Note: the PDK is modified. The flow below ran on IHP SG13G2 with a modified .lib file, in which the cells' delays, pin capacitances and power were randomly rescaled. The results are therefore not those of the original IHP SG13G2. The other PDK files (.lef, .gds, wire RC) are unchanged.

[config.mk]
export PLATFORM = ihp-sg13g2
export DESIGN_NAME = barrel_shifter_pipe_flat
export DESIGN_NICKNAME = d
export VERILOG_FILES = /design/src/rtl/barrel_shifter_pipe_if.sv /design/src/rtl/barrel_shifter_pipe.sv /design/src/flat_wrapper.sv
export SDC_FILE = /design/constraint.sdc
export NUM_CORES = 1
export LEC_CHECK = 0
export ABC_AREA = 1
export BUFFER_PORTS_ARGS = -buffer_cell sg13g2_buf_2
export CORE_MARGIN = 24
export CORE_UTILIZATION = 60
export CTS_BUF_LIST = sg13g2_buf_8 sg13g2_buf_16
export DETAILED_ROUTE_END_ITERATION = 10
export LIB_FILES = /design/modified/sg13g2_stdcell_typ_1p20V_25C.lib
export PLACE_DENSITY = 0.81
export SYNTH_ARGS = -nofsm -noshare
export SYNTH_HDL_FRONTEND = slang
export SYNTH_SLANG_ARGS = --single-unit
export TNS_END_PERCENT = 20
[constraint.sdc]
create_clock -name clk -period 1.3 [get_ports clk]
set_clock_uncertainty 0.05 [all_clocks]
set_input_delay 0.065 -clock clk [delete_from_list [all_inputs] [get_ports clk]]
set_output_delay 0.065 -clock clk [all_outputs]
set_load 0.05 [all_outputs]
[src/rtl/barrel_shifter_pipe_if.sv]
// rtl/barrel_shifter_pipe_if.sv - operand and result stream bundle for barrel_shifter_pipe
interface barrel_shifter_pipe_if #(
  parameter int WIDTH = 16
);
  localparam int SW = $clog2(WIDTH);

  logic             in_valid;
  logic             in_ready;
  logic [0:WIDTH-1] in_data;
  logic [SW-1:0]    in_amt;
  logic [1:0]       in_mode;
  logic             out_valid;
  logic             out_ready;
  logic [0:WIDTH-1] out_data;
  logic             out_zero;

  modport master (
    output in_valid, in_data, in_amt, in_mode, out_ready,
    input  in_ready, out_valid, out_data, out_zero
  );

  modport slave (
    input  in_valid, in_data, in_amt, in_mode, out_ready,
    output in_ready, out_valid, out_data, out_zero
  );
endinterface

[src/rtl/barrel_shifter_pipe.sv]
// rtl/barrel_shifter_pipe.sv - log2(WIDTH)-stage pipelined barrel shifter (SLL/SRL/SRA/ROR)
module barrel_shifter_pipe #(
  parameter int WIDTH = 16
) (
  input  logic                 clk,
  input  logic                 reset,
  barrel_shifter_pipe_if.slave bus
);
  localparam int SW = $clog2(WIDTH);

  typedef logic [0:WIDTH-1] word_t;

  // Index 0 is the MSB, so the numeric shift operators match the bit movement.
  // SRA fills from data[0], which every earlier SRA step has kept equal to the original sign.
  function automatic word_t shift_step(input word_t d, input logic [1:0] mode, input int sh);
    word_t r;
    case (mode)
      2'b00:   r = d << sh;
      2'b01:   r = d >> sh;
      2'b10:   r = word_t'($signed(d) >>> sh);
      default: r = (d >> sh) | (d << (WIDTH - sh));
    endcase
    return r;
  endfunction

  logic [SW-1:0] vq;
  word_t         dq [SW];
  logic [SW-1:0] aq [SW];
  logic [1:0]    mq [SW];

  logic [SW-1:0] rdy;
  logic [SW-1:0] sv;
  word_t         sd [SW];
  logic [SW-1:0] sa [SW];
  logic [1:0]    sm [SW];
  word_t         nd [SW];

  // A stage can take a new beat when it is empty or its successor is taking its beat.
  always_comb begin
    logic r;
    rdy = '0;
    r   = bus.out_ready;
    for (int k = SW - 1; k >= 0; k--) begin
      r      = !vq[k] || r;
      rdy[k] = r;
    end
  end

  always_comb begin
    sv    = '0;
    sd    = '{default: '0};
    sa    = '{default: '0};
    sm    = '{default: '0};
    nd    = '{default: '0};
    sv[0] = bus.in_valid;
    sd[0] = bus.in_data;
    sa[0] = bus.in_amt;
    sm[0] = bus.in_mode;
    for (int k = 1; k < SW; k++) begin
      sv[k] = vq[k-1];
      sd[k] = dq[k-1];
      sa[k] = aq[k-1];
      sm[k] = mq[k-1];
    end
    for (int k = 0; k < SW; k++) begin
      nd[k] = shift_step(sd[k], sm[k], sa[k][k] ? (1 << k) : 0);
    end
  end

  always_ff @(posedge clk or posedge reset) begin
    if (reset) begin
      vq <= '0;
      for (int k = 0; k < SW; k++) begin
        dq[k] <= '0;
        aq[k] <= '0;
        mq[k] <= '0;
      end
    end else begin
      for (int k = 0; k < SW; k++) begin
        if (rdy[k]) begin
          vq[k] <= sv[k];
          if (sv[k]) begin
            dq[k] <= nd[k];
            aq[k] <= sa[k];
            mq[k] <= sm[k];
          end
        end
      end
    end
  end

  assign bus.in_ready  = rdy[0];
  assign bus.out_valid = vq[SW-1];
  assign bus.out_data  = dq[SW-1];
  assign bus.out_zero  = ~|dq[SW-1];
endmodule

[src/flat_wrapper.sv]
// flat-port wrapper written by rule: the top's interface ports become plain ports
module barrel_shifter_pipe_flat 
#(
  parameter int WIDTH = 16
)
  (clk, reset, bus_in_valid, bus_in_data, bus_in_amt, bus_in_mode, bus_out_ready, bus_in_ready, bus_out_valid, bus_out_data, bus_out_zero);
  barrel_shifter_pipe_if #(.WIDTH(WIDTH)) bus_i ();
  input  logic clk;
  input  logic reset;
  input wire logic [$bits(bus_i.in_valid)-1:0] bus_in_valid;
  input wire logic [$bits(bus_i.in_data)-1:0] bus_in_data;
  input wire logic [$bits(bus_i.in_amt)-1:0] bus_in_amt;
  input wire logic [$bits(bus_i.in_mode)-1:0] bus_in_mode;
  input wire logic [$bits(bus_i.out_ready)-1:0] bus_out_ready;
  output wire logic [$bits(bus_i.in_ready)-1:0] bus_in_ready;
  output wire logic [$bits(bus_i.out_valid)-1:0] bus_out_valid;
  output wire logic [$bits(bus_i.out_data)-1:0] bus_out_data;
  output wire logic [$bits(bus_i.out_zero)-1:0] bus_out_zero;
  assign bus_i.in_valid = bus_in_valid;
  assign bus_i.in_data = bus_in_data;
  assign bus_i.in_amt = bus_in_amt;
  assign bus_i.in_mode = bus_in_mode;
  assign bus_i.out_ready = bus_out_ready;
  assign bus_in_ready = bus_i.in_ready;
  assign bus_out_valid = bus_i.out_valid;
  assign bus_out_data = bus_i.out_data;
  assign bus_out_zero = bus_i.out_zero;
  barrel_shifter_pipe #(.WIDTH(WIDTH)) u_core (.clk(clk), .reset(reset), .bus(bus_i));
endmodule
[ihp-sg13g2_excerpts/config.mk]
# Excerpt of ihp-sg13g2/config.mk
# The design's config.mk overrides what is set with ?=.
export DONT_USE_CELLS += \
sg13g2_lgcp_1 \
sg13g2_sighold \
sg13g2_slgcp_1 \
sg13g2_dfrbp_2
export MIN_ROUTING_LAYER    ?= Metal2
export MAX_ROUTING_LAYER    ?= Metal5
[ihp-sg13g2_excerpts/tech.lef]
# Excerpt of ihp-sg13g2/lef/sg13g2_tech.lef
LAYER Metal1
  TYPE ROUTING ;
  DIRECTION HORIZONTAL ;
  PITCH 0.42 ;
  WIDTH 0.16 ;
END Metal1
LAYER Metal2
  TYPE ROUTING ;
  DIRECTION VERTICAL ;
  PITCH 0.48 ;
  WIDTH 0.20 ;
END Metal2
LAYER Metal3
  TYPE ROUTING ;
  DIRECTION HORIZONTAL ;
  PITCH 0.42 ;
  WIDTH 0.20 ;
END Metal3
LAYER Metal4
  TYPE ROUTING ;
  DIRECTION VERTICAL ;
  PITCH 0.48 ;
  WIDTH 0.20 ;
END Metal4
LAYER Metal5
  TYPE ROUTING ;
  DIRECTION HORIZONTAL ;
  PITCH 0.42 ;
  WIDTH 0.20 ;
END Metal5
# Excerpt of ihp-sg13g2/lef/sg13g2_stdcell.lef
SITE CoreSite
  CLASS CORE ;
  SIZE 0.48 BY 3.78 ;
END CoreSite
[ihp-sg13g2_excerpts/setRC.tcl]
# Excerpt of ihp-sg13g2/setRC.tcl
# Resistance in kohm and capacitance in pF, per um of wire. Final timing uses extracted values instead.
set_layer_rc -layer Metal2 -resistance 2.53519E-03 -capacitance 1.69121E-04
set_layer_rc -layer Metal3 -resistance 1.54329E-03 -capacitance 1.82832E-04
set_layer_rc -layer Metal4 -resistance 6.31424E-04 -capacitance 1.66454E-04
set_layer_rc -layer Metal5 -resistance 6.84051E-04 -capacitance 8.57431E-05
set_wire_rc -signal -resistance 2.07259E-03 -capacitance 1.73072E-04
set_wire_rc -clock -resistance 2.48603E-03 -capacitance 1.44812E-04
[ihp-sg13g2_excerpts/modified/cells.lib]
/* Modified .lib (not the original IHP SG13G2 values) */
/* An excerpt, not the whole library; the values are the modified ones that the flow read. It holds,
   for a selection of cell families, the type with the most total area after synthesis of the first
   run. It also covers part of the worst setup path after layout of the first run. Delay tables are
   given for some arcs of that path, cut to the rows and columns near its slews and loads. Further
   tables are examples, with their first few index points only. Everything else is left out. */
/* /design/modified/sg13g2_stdcell_typ_1p20V_25C.lib (modified) */
library (sg13g2_stdcell_typ_1p20V_25C) {
  delay_model : table_lookup;
  capacitive_load_unit (1,pf);
  leakage_power_unit : "1pW";
  time_unit : "1ns";
  voltage_unit : "1V";
  nom_voltage : 1.2;
  power_lut_template (POWER_7x7ds1) {
    variable_1 : input_transition_time;
    variable_2 : total_output_net_capacitance;
  }
  lu_table_template (TIMING_DELAY_7x7ds1) {
    variable_1 : input_net_transition;
    variable_2 : total_output_net_capacitance;
  }
  power_lut_template (passive_POWER_7x1ds1) {
    variable_1 : input_transition_time;
  }
  cell (sg13g2_a22oi_1) {
    area : 10.8486;
    cell_leakage_power : 324.944;
    pin (Y) {
      direction : "output";
      function : "!((A1*A2)+(B1*B2))";
      max_capacitance : 0.3;
      timing () {
        related_pin : "A1";
        timing_sense : negative_unate;
        timing_type : combinational;
        cell_rise (TIMING_DELAY_7x7ds1) {
          index_1 ("0.0186, 0.0966, 0.174");
          index_2 ("0.001, 0.0234, 0.039");
          values ( \
            "0.0383935, 0.13174, 0.195776", \
            "0.0582399, 0.155388, 0.219688", \
            "0.0700419, 0.175071, 0.239947" \
          );
        }
      }
    }
    pin (A1) {
      direction : "input";
      capacitance : 0.00307257;
    }
    pin (A2) {
      direction : "input";
      capacitance : 0.00306473;
    }
    pin (B1) {
      direction : "input";
      capacitance : 0.00300749;
    }
    pin (B2) {
      direction : "input";
      capacitance : 0.00298524;
    }
  }
  cell (sg13g2_buf_1) {
    area : 7.2576;
    pin (X) {
      direction : "output";
      function : "A";
      max_capacitance : 0.3;
      timing () {
        related_pin : "A";
        timing_sense : positive_unate;
        timing_type : combinational;
        cell_rise (TIMING_DELAY_7x7ds1) {
          index_1 ("0.0186, 0.0966, 0.174");
          index_2 ("0.001, 0.0234, 0.039, 0.0648");
          values ( \
            "0.0362817, 0.08418, 0.11599, 0.168498", \
            "0.0605712, 0.108936, 0.140799, 0.193224", \
            "0.0757652, 0.124669, 0.15647, 0.208984" \
          );
        }
      }
    }
    pin (A) {
      direction : "input";
      capacitance : 0.00151647;
    }
  }
  cell (sg13g2_buf_8) {
    area : 23.5872;
    cell_leakage_power : 1510.06;
    pin (X) {
      direction : "output";
      function : "A";
      max_capacitance : 2.4;
    }
    pin (A) {
      direction : "input";
      capacitance : 0.00573907;
    }
  }
  cell (sg13g2_dfrbpq_1) {
    area : 48.9888;
    cell_leakage_power : 816.826;
    pin (Q) {
      direction : "output";
      function : "IQ";
      max_capacitance : 0.3;
      timing () {
        related_pin : "CLK";
        timing_sense : non_unate;
        timing_type : rising_edge;
        cell_rise (TIMING_DELAY_7x7ds1) {
          index_1 ("0.0186, 0.0966");
          index_2 ("0.001, 0.0234");
          values ( \
            "0.110982, 0.157305", \
            "0.137657, 0.184388" \
          );
        }
      }
    }
    pin (CLK) {
      direction : "input";
      capacitance : 0.00238192;
      internal_power () {
        rise_power (passive_POWER_7x1ds1) {
          index_1 ("0.0186, 0.0966");
          values ( \
            "0.00905838, 0.00874161" \
          );
        }
      }
    }
    pin (D) {
      direction : "input";
      capacitance : 0.00122087;
    }
    pin (RESET_B) {
      direction : "input";
      capacitance : 0.00437453;
    }
    ff (IQ,IQN) {
      clear : "RESET_B'";
      clocked_on : "CLK";
      next_state : "D";
    }
  }
  cell (sg13g2_inv_1) {
    area : 5.4432;
    cell_leakage_power : 146.167;
    pin (Y) {
      direction : "output";
      function : "!(A)";
      max_capacitance : 0.3;
      internal_power () {
        related_pin : "A";
        rise_power (POWER_7x7ds1) {
          index_1 ("0.0186, 0.0966");
          index_2 ("0.001, 0.0234, 0.039");
          values ( \
            "0.000971757, 0.00124962, 0.0012458", \
            "0.000971469, 0.00109494, 0.00114401" \
          );
        }
      }
    }
    pin (A) {
      direction : "input";
      capacitance : 0.00275275;
    }
  }
  cell (sg13g2_inv_4) {
    area : 10.8864;
    pin (Y) {
      direction : "output";
      function : "!(A)";
      max_capacitance : 1.2;
      timing () {
        related_pin : "A";
        timing_sense : negative_unate;
        timing_type : combinational;
        cell_fall (TIMING_DELAY_7x7ds1) {
          index_1 ("0.0186, 0.0966, 0.174, 0.3294");
          index_2 ("0.001, 0.0936");
          values ( \
            "0.00894553, 0.0396629", \
            "0.0175892, 0.0647224", \
            "0.0219636, 0.0833949", \
            "0.0274201, 0.11135" \
          );
        }
      }
    }
    pin (A) {
      direction : "input";
      capacitance : 0.0107723;
    }
  }
  cell (sg13g2_nand2_1) {
    area : 7.2576;
    cell_leakage_power : 177.115;
    pin (Y) {
      direction : "output";
      function : "!(A*B)";
      max_capacitance : 0.3;
      internal_power () {
        related_pin : "B";
        rise_power (POWER_7x7ds1) {
          index_1 ("0.0186, 0.0966, 0.174");
          index_2 ("0.001, 0.0234");
          values ( \
            "0.00180306, 0.00193944", \
            "0.00166205, 0.00181361", \
            "0.00176959, 0.00175661" \
          );
        }
      }
    }
    pin (A) {
      direction : "input";
      capacitance : 0.00193357;
    }
    pin (B) {
      direction : "input";
      capacitance : 0.00199534;
    }
  }
  cell (sg13g2_nand2_2) {
    area : 10.8864;
    pin (Y) {
      direction : "output";
      function : "!(A*B)";
      max_capacitance : 0.6;
      timing () {
        related_pin : "A";
        timing_sense : negative_unate;
        timing_type : combinational;
        cell_rise (TIMING_DELAY_7x7ds1) {
          index_1 ("0.0186, 0.0966");
          index_2 ("0.001, 0.0468");
          values ( \
            "0.0126758, 0.0537497", \
            "0.0241626, 0.0801982" \
          );
        }
      }
    }
    pin (A) {
      direction : "input";
      capacitance : 0.00374639;
    }
    pin (B) {
      direction : "input";
      capacitance : 0.0038278;
    }
  }
  cell (sg13g2_nor2_1) {
    area : 7.2576;
    cell_leakage_power : 138.482;
    pin (Y) {
      direction : "output";
      function : "!(A+B)";
      max_capacitance : 0.3;
      timing () {
        related_pin : "A";
        timing_sense : negative_unate;
        timing_type : combinational;
        cell_fall (TIMING_DELAY_7x7ds1) {
          index_1 ("0.0186, 0.0966, 0.174");
          index_2 ("0.001, 0.0234, 0.039");
          values ( \
            "0.0160941, 0.0490621, 0.0712045", \
            "0.0329195, 0.0788781, 0.102671", \
            "0.0425683, 0.101533, 0.129313" \
          );
        }
      }
    }
    pin (A) {
      direction : "input";
      capacitance : 0.00297987;
    }
    pin (B) {
      direction : "input";
      capacitance : 0.00286068;
    }
  }
  cell (sg13g2_o21ai_1) {
    area : 9.072;
    cell_leakage_power : 238.083;
    pin (Y) {
      direction : "output";
      function : "!((A1+A2)*B1)";
      max_capacitance : 0.3;
      timing () {
        related_pin : "A1";
        timing_sense : negative_unate;
        timing_type : combinational;
        cell_rise (TIMING_DELAY_7x7ds1) {
          index_1 ("0.0186, 0.0966, 0.174");
          index_2 ("0.001, 0.0234");
          values ( \
            "0.0487943, 0.163248", \
            "0.0696043, 0.186903", \
            "0.0831353, 0.207148" \
          );
        }
      }
    }
    pin (A1) {
      direction : "input";
      capacitance : 0.00330412;
    }
    pin (A2) {
      direction : "input";
      capacitance : 0.00327379;
    }
    pin (B1) {
      direction : "input";
      capacitance : 0.00314544;
    }
  }
}
The following results are with the modified .lib, not the original.
# ---- The excerpt's cells in the synthesized netlist of the first run
# lib_cell count total_area_um2
set synth_cells_by_type {}
lappend synth_cells_by_type {dfrbpq_1 80 3919.1}
lappend synth_cells_by_type {nand2_1 307 2228.1}
lappend synth_cells_by_type {nand2_2 63 685.8}
lappend synth_cells_by_type {inv_1 75 408.2}
lappend synth_cells_by_type {buf_8 17 401.0}
lappend synth_cells_by_type {o21ai_1 28 254.0}
lappend synth_cells_by_type {nor2_1 22 159.7}
lappend synth_cells_by_type {buf_1 16 116.1}
lappend synth_cells_by_type {a22oi_1 7 75.9}
lappend synth_cells_by_type {inv_4 5 54.4}
lappend synth_cells_by_type {{types not in the excerpt (15)} 132 1426.1}
lappend synth_cells_by_type {{all cells} 752 9728.5}

# ---- Cell delays on the worst setup path of the routed design of the first run
# Loads are pin plus wire capacitance. Wire resistance can move a delay away from a plain table lookup.
dict set report layout_launch {
  path_type {input to register}
  port_arrival_ns 0.0650
}
# lib_cell pins edge_in_out wire_delay_in_ns input_transition_ns load_cap_pF cell_delay_ns out_arrival_ns
set layout_arcs {}
lappend layout_arcs {dlygate4sd3_1 A->X fall->fall 0.0000 0.0001 0.0071 0.2699 0.3350}
lappend layout_arcs {buf_2 A->X fall->fall 0.0001 0.0351 0.0208 0.0696 0.4046}
lappend layout_arcs {nor2_2 A->Y fall->rise 0.0002 0.0320 0.0174 0.0595 0.4644}
lappend layout_arcs {buf_1 A->X rise->rise 0.0003 0.0568 0.0327 0.1150 0.5797}
lappend layout_arcs {inv_4 A->Y rise->fall 0.0003 0.1013 0.0253 0.0304 0.6103}
lappend layout_arcs {nor2_1 B->Y fall->rise 0.0002 0.0210 0.0048 0.0374 0.6480}
lappend layout_arcs {nor2_1 A->Y rise->fall 0.0000 0.0366 0.0024 0.0222 0.6703}
lappend layout_arcs {nand2_1 B->Y fall->rise 0.0000 0.0143 0.0075 0.0268 0.6971}
lappend layout_arcs {nand2_2 B->Y rise->fall 0.0001 0.0257 0.0017 0.0231 0.7203}
lappend layout_arcs {dlygate4sd3_1 A->X fall->fall 0.0000 0.0116 0.0056 0.2708 0.9911}
lappend layout_arcs {nand2_2 A->Y fall->rise 0.0001 0.0321 0.0036 0.0172 1.0083}
dict set report layout_capture {
  arrival_ns 1.0084
  required_time_ns 1.3452
  slack_ns 0.3369
}

The following results are with the modified .lib, not the original.
==> flow_summary_export.csv, run 1 <==
group,metric,value,unit
floorplanning,dieArea,0.03074,mm^2
power_and_ir_drop,p_sw_frac,0.3134,
floorplanning,die_y,175.3,um
global_routing,grt_start_max_net_pins,17,
clock_tree,htree_levels,4,
power_and_ir_drop,p_comb_frac,0.303,
clock_tree,cts_hold_buffers,14,
power_and_ir_drop,p_sw,2.731,mW
placed_design,place.gp.congestion,0.5124,
outcome,status,"finished, violations left",
logic_synthesis,netlist_instances,752,
drt,routed-wl-metal3,7.099,mm
logic_synthesis,ys_seq_elements,80,
logic_synthesis,synth.cell_area,0.009729,mm^2
floorplanning,design.core.area,0.01587,mm^2
logic_synthesis,yosys.cell_types.count,25,
clock_tree,cts_setup_buffers,0,
global_routing,grt_pass1_wl,28.50,mm
min_path,hold_path_depth,5,
critical_path,endpoint_kind,"flop",
final_layout,fin_nets,860,
floorplanning,fp-row-count,33,
critical_path,r2r_start,"u_core.vq[2]$_DFFE_PP0P_",
final_layout,diodes,0,
sta,hold_ws,0.008960,ns
drt,wl,17.09,mm
sta,relSlewSlack,0.9207,
sta,fin_crit,0.9631,ns
drt,drt_first_pass_iters,4,
placed_design,io_buffers,44,
sta,rsz0062_at_grt,"false",
sta,hold_viol,0,
run,maxCapViolCount,0,
drt,antenna_left,0,
min_path,hold_path.startpoint,"bus_in_data[0]",
critical_path,path_class,"primary input to flop",
drt,wl_per_cell,20.54,um
sta,totalNegativeSetupSlack,0,ns
power_and_ir_drop,p_leak,882.6,nW
clock_tree,clk_pin_slew_worst_paths,0.02,ns
critical_path,r2r_slack,0.51,ns
final_layout,layoutNonFillerInstCount,832,
drt,wl_metal2,9.214,mm
drt,vias,4758,
placed_design,dp_hpwl,13.15,mm
min_path,hold_end,"u_core.dq[48]$_DFFE_PP0P_",
sta,drv_fanout,1,
logic_synthesis,ys_seq_area_frac,0.4028,
sta,finalMaxSlewViolations,0,
floorplanning,chipWidth,175.3,um
power_and_ir_drop,peakVddDrop,0.02378,V
final_layout,drive_above_1_share,0.1767,
final_layout,synthToLayoutAreaGrowth,9.698,%
clock_tree,cts_tree,"built",
critical_path,reg2reg_to,"u_core.dq[53]$_DFFE_PP0P_",
drt,wl_metal4,772,um
sta,tightest_slew,0.1987,ns
critical_path,arrival,1.01,ns
clock_tree,clock_path_buffers,2,
floorplanning,io_pins,45,
clock_tree,cts.sink_count,80,
placed_design,dp_cells,801,
drt,viasPerCell,5.719,
critical_path,critPathMaxFanout,7,
critical_path,crit_path_start,"bus_in_mode[1]",
global_routing,antenna_found_initial,0,
global_routing,overflow,0,
global_routing,grt_pass1_vias,4733,
floorplanning,nWellTaps,0,
critical_path,cp_data_required_time,1.35,ns
critical_path,r2r_cells,8,
drt,drc,0,
outcome,violations,"max-fanout violations",
final_layout,utilization,0.6726,
power_and_ir_drop,finalPower,8.715,mW
power_and_ir_drop,p_clk_frac,0.235,
min_path,hold_path_class,"primary input to flop",
logic_synthesis,synth_warnings,1,
drt,drt_iter0_drc,290,
sta,max_freq,1038,MHz
logic_synthesis,avgSynthCellArea,12.94,um^2
logic_synthesis,synth_nets,778,
clock_tree,cts-root-buf,"buf_8",
power_and_ir_drop,power.share.sequential,0.462,
clock_tree,clk_latency,0.18,ns
sta,fin_crit_sh,0.7409,
global_routing,grt_util_all_layers,0.07830,
critical_path,critPathLaunchType,"primary input",
clock_tree,cts_resized,0,
power_and_ir_drop,power_density,816.6,mW/mm^2
power_and_ir_drop,internal-power,5.983,mW
floorplanning,initial_core_util,0.6132,
sta,setup_violations,0,
clock_tree,cts_made_buffers,17,
[cells by family (layout without fill, tap and decap cells)]
family | Yosys count | count (layout) | share of synthesized area
flops | 80 | 80 | 0.4028
buf+inv | 136 | 216 | 0.1376
simple gates | 492 | 492 | 0.4166
compound gates | 44 | 44 | 0.04287
[cells in the mapped netlist (all sizes together)]
master  number  area, um^2
nor3         2       18.14
o21ai       28       254.0
nor2b        7       63.50
inv         84       491.7
a22oi        7       75.94
dfrbpq      80        3919
a21oi        9       87.09
nand2b      42       435.5
nor4         1       10.89
nand2      370        2914
nand4        4       43.55
nand3b       1       12.70
nand3       40       362.9
nor2        25       192.3
buf         52       847.3
[sequential cells by signal (all words and copies together), names as in the netlist]
name and flops:
u_core.dq 48, u_core.bus.out_data 16, u_core.aq 6, u_core.mq 6, u_core.vq 4
[worst max-delay path: stages]
cell           delay, ns
dlygate4sd3_1       0.27
buf_2               0.07
nor2_2              0.06
buf_1               0.12
inv_4               0.03
nor2_1              0.04
nor2_1              0.02
nand2_1             0.03
nand2_2             0.02
dlygate4sd3_1       0.27
nand2_2             0.02
[layout by cell type, fill, tap and decap left out, drive strengths merged]
| cell type | instances |
|---|---|
| nor4 | 1 |
| a22oi | 7 |
| nand2 | 370 |
| nand3b | 1 |
| nor3 | 2 |
| dfrbpq | 80 |
| nand2b | 42 |
| nand4 | 4 |
| a21oi | 9 |
| dlygate4sd3 | 14 |
| nor2b | 7 |
| inv | 84 |
| nand3 | 40 |
| buf | 118 |
| nor2 | 25 |
| o21ai | 28 |
[how the worst max path moves through the flow]
| stage | to | depth (start not counted) | slack [ns] |
|---|---|---|---|
| floorplan | u_core.aq[10]$_DFFE_PP0P_ | 1 | 0.42 |
| global placement | u_core.aq[14]$_DFFE_PP0P_ | 8 | 0.55 |
| detailed placement | u_core.dq[53]$_DFFE_PP0P_ | 8 | 0.51 |
| CTS | u_core.dq[63]$_DFFE_PP0P_ | 11 | 0.38 |
| global route | u_core.dq[63]$_DFFE_PP0P_ | 11 | 0.28 |
| finish | u_core.dq[63]$_DFFE_PP0P_ | 11 | 0.34 |
[routing by layer]
metal   track usage  share of wire  up-vias
Metal1            -              -     2479
Metal2       0.2067           0.54     2125
Metal3       0.1144           0.42      154
Metal4     0.003066          0.045        0
Metal5            0              0        -
[final cells by class]
class / count / area [um^2]
flip-flops and latches: 80 / 3919
multi-input cells: 536 / 4471
inverters: 84 / 491.7
fillers: 774 / 5195
repair buffers: 115 / 1041
clock buffers: 17 / 749.3
[power groups by stage]
stage	Combinational [mW]	Clock, mW	Sequential [mW]
2_1_floorplan	2.22	0	3.90
3_3_place_gp	2.51	0	4.02
3_5_place_dp	2.58	0	4.04
4_1_cts	2.64	2.08	4.03
5_1_grt	3.01	2.18	4.11
6_report	2.64	2.05	4.03
[stage by stage]
| step | instance area (um^2) | worst slack, ns |
|---|---|---|
| 2_1_floorplan | 9729 | 0.4177 |
| 3_3_place_gp | 9694 | 0.5516 |
| 3_5_place_dp | 9694 | 0.5067 |
| 4_1_cts | 10670 | 0.3834 |
| 5_1_grt | 10670 | 0.2836 |
| 6_report | 10670 | 0.3369 |
(Power assumes the default switching activity.)
==> run 2, diff against run 1 <==
==> constraint.sdc (replaced) <==
create_clock -name clk -period 0.9 [get_ports clk]
set_clock_uncertainty 0.05 [all_clocks]
set_input_delay 0.045 -clock clk [delete_from_list [all_inputs] [get_ports clk]]
set_output_delay 0.045 -clock clk [all_outputs]
set_load 0.05 [all_outputs]
The following results are with the modified .lib, not the original.
==> flow_summary_export.csv, run 2 (same netlist as run 1, synthesis figures left out) <==
group,metric,value,unit
global_routing,grt_start_max_net_pins,17,
placed_design,dpl_cell_area,0.009669,mm^2
critical_path,cp_slowest_cell,"dlygate4sd3_1",
critical_path,r2r_slack,0.11,ns
floorplanning,chipWidth,175.3,um
placed_design,dp_hpwl,13.50,mm
clock_tree,clock_path_buffers,2,
critical_path,path_cells,"dlygate4sd3_1, buf_2, nor2_2, buf_2, nand2b_1, nand3_1, nand2_2, dlygate4sd3_1, nand2_2",
critical_path,critPathMaxFanout,7,
clock_tree,cts-root-buf,"buf_8",
final_layout,diodes,0,
clock_tree,clk_latency,0.17,ns
drt,wl_metal2,9.637,mm
drt,wl_metal4,673,um
min_path,hold_end,"u_core.dq[51]$_DFFE_PP0P_",
floorplanning,initial_core_util,0.6132,
drt,routed-wl-metal3,6.986,mm
power_and_ir_drop,p_leak,852.0,nW
sta,rsz0062_at_grt,"false",
sta,max_freq,1152,MHz
clock_tree,cts_made_buffers,17,
sta,fin_crit,0.8680,ns
drt,antenna_left,0,
final_layout,layoutNonFillerInstCount,837,
final_layout,largest_register_ffs,48,
final_layout,fin_area,0.01079,mm^2
clock_tree,cts_tree,"built",
min_path,hold_path_depth,5,
critical_path,cp.depth,9,
final_layout,synthToLayoutAreaGrowth,10.95,%
critical_path,cp_data_required_time,0.94,ns
critical_path,arrival,0.91,ns
sta,totalNegativeSetupSlack,0,ns
outcome,status,"finished, violations left",
power_and_ir_drop,power_density,1166,mW/mm^2
critical_path,worst_path_dominant_cell_family,"buffers and inverters",
clock_tree,cts.sink_count,80,
critical_path,cp_num_buf_inv,4,
clock_tree,clk_pin_slew_worst_paths,0.02,ns
sta,relSlewSlack,0.9205,
final_layout,mostFrequentLayoutCells,"nand2_1 (307), dfrbpq_1 (80), inv_1 (75)",
min_path,hold_path.startpoint,"bus_in_data[3]",
critical_path,r2r_start,"u_core.vq[3]$_DFFE_PP0P_",
final_layout,top_register,"u_core.dq",
placed_design,place.gp.congestion,0.5145,
drt,wl_per_cell,20.66,um
drt,drt_first_pass_iters,4,
power_and_ir_drop,finalPower,12.58,mW
clock_tree,htree_levels,4,
critical_path,endpoint_kind,"flop",
outcome,violations,"max-fanout violations",
drt,viasPerCell,5.675,
global_routing,grt_pass1_vias,4687,
global_routing,grt_pass1_wl,28.43,mm
floorplanning,die_y,175.3,um
placed_design,io_buffers,44,
final_layout,fin_nets,865,
global_routing,overflow,0,
critical_path,crit_path_max_incr_delay,0.27,ns
critical_path,path_class,"primary input to flop",
drt,drc,0,
sta,drv_fanout,1,
placed_design,dp_cells,797,
sta,fin_crit_sh,0.9645,
sta,tightest_slew,0.1994,ns
global_routing,antenna_found_initial,0,
critical_path,critPathLaunchType,"primary input",
drt,wl,17.30,mm
floorplanning,design.core.area,0.01587,mm^2
floorplanning,io_pins,45,
run,maxCapViolCount,0,
critical_path,r2r_cells,8,
global_routing,grt_util_all_layers,0.07817,
floorplanning,dieArea,0.03074,mm^2
sta,setup_violations,0,
floorplanning,nWellTaps,0,
sta,finalMaxSlewViolations,0,
floorplanning,fp-row-count,33,
critical_path,reg2reg_to,"u_core.dq[57]$_DFFE_PP0P_",
power_and_ir_drop,peakVddDrop,0.02769,V
drt,vias,4750,
drt,drt_iter0_drc,227,
min_path,hold_path_class,"primary input to flop",
final_layout,drive_above_1_share,0.1804,
sta,hold_viol,0,
final_layout,final_common_cell,"nand2_1",
==> run 2: cell types whose count changed in the layout (fill, tap and decap cells not counted) <==
cell	before	now
dlygate4sd3_1	14	22
buf_1	57	50
buf_2	44	47
buf_4	0	1
==> run 2: where the power goes <==
| part | internal [mW] | switching (mW) |
|---|---|---|
| clock | 2.03 | 0.907 |
| combinational | 1.31 | 2.50 |
| sequential | 5.32 | 0.518 |
| total | 8.66 | 3.92 |
==> run 2: timing repair <==
action                     in CTS  in global routing
setup endpoints to repair       0                  3
resized for setup               0                  3
hold buffers                   22                  0
hold endpoints to repair       21                  0
setup buffers                   0                  1
==> run 2: worst register-to-register path, stage delays in order (launching register included) <==
cell and delay [ns]:
dfrbpq_1 0.13, nand3_1 0.08, nor2_2 0.04, nand2_2 0.04, nand2_2 0.04, inv_4 0.02, nand2_2 0.01, dlygate4sd3_1 0.26
nand2_2 0.02
==> run 2: layout make-up <==
type / instances / area [um^2]
multi-input cells: 536 / 4471
clock buffers: 17 / 749.3
inverters: 84 / 491.7
fillers: 808 / 5073
repair buffers: 120 / 1163
flip-flops and latches: 80 / 3919
==> run 2: how the worst max path moves through the flow <==
| stage | slack [ns] | to | startpoint |
|---|---|---|---|
| 3_3_place_gp | 0.23 | u_core.dq[29]$_DFFE_PP0P_ | u_core.vq[3]$_DFFE_PP0P_ |
| 6_report | 0.03 | u_core.dq[57]$_DFFE_PP0P_ | bus_in_mode[1] |
| 4_1_cts | 0.02 | u_core.dq[49]$_DFFE_PP0P_ | bus_in_mode[0] |
| 5_1_grt | 0.003 | u_core.dq[58]$_DFFE_PP0P_ | bus_out_ready |
| 2_1_floorplan | 0.04 | u_core.aq[10]$_DFFE_PP0P_ | reset |
| 3_5_place_dp | 0.19 | u_core.dq[29]$_DFFE_PP0P_ | u_core.vq[3]$_DFFE_PP0P_ |
==> run 2: layer usage <==
metal,track usage,part of all wire,vias to the layer above
Metal4,0.001314,0.039,0
Metal5,0,0,-
Metal2,0.2083,0.56,2099
Metal1,-,-,2499
Metal3,0.1140,0.40,152
==> run 2: metrics by stage <==
step                      utilization  worst slack, ns  hold WS, ns
after floorplan                     -          0.03771      0.04618
after global placement         0.6094           0.2328      0.09578
after detailed placement       0.6094           0.1892       0.1037
after CTS                      0.6792          0.02417   0.00009304
after global routing           0.6803         0.002591     0.004882
final                          0.6803          0.03196     0.009020
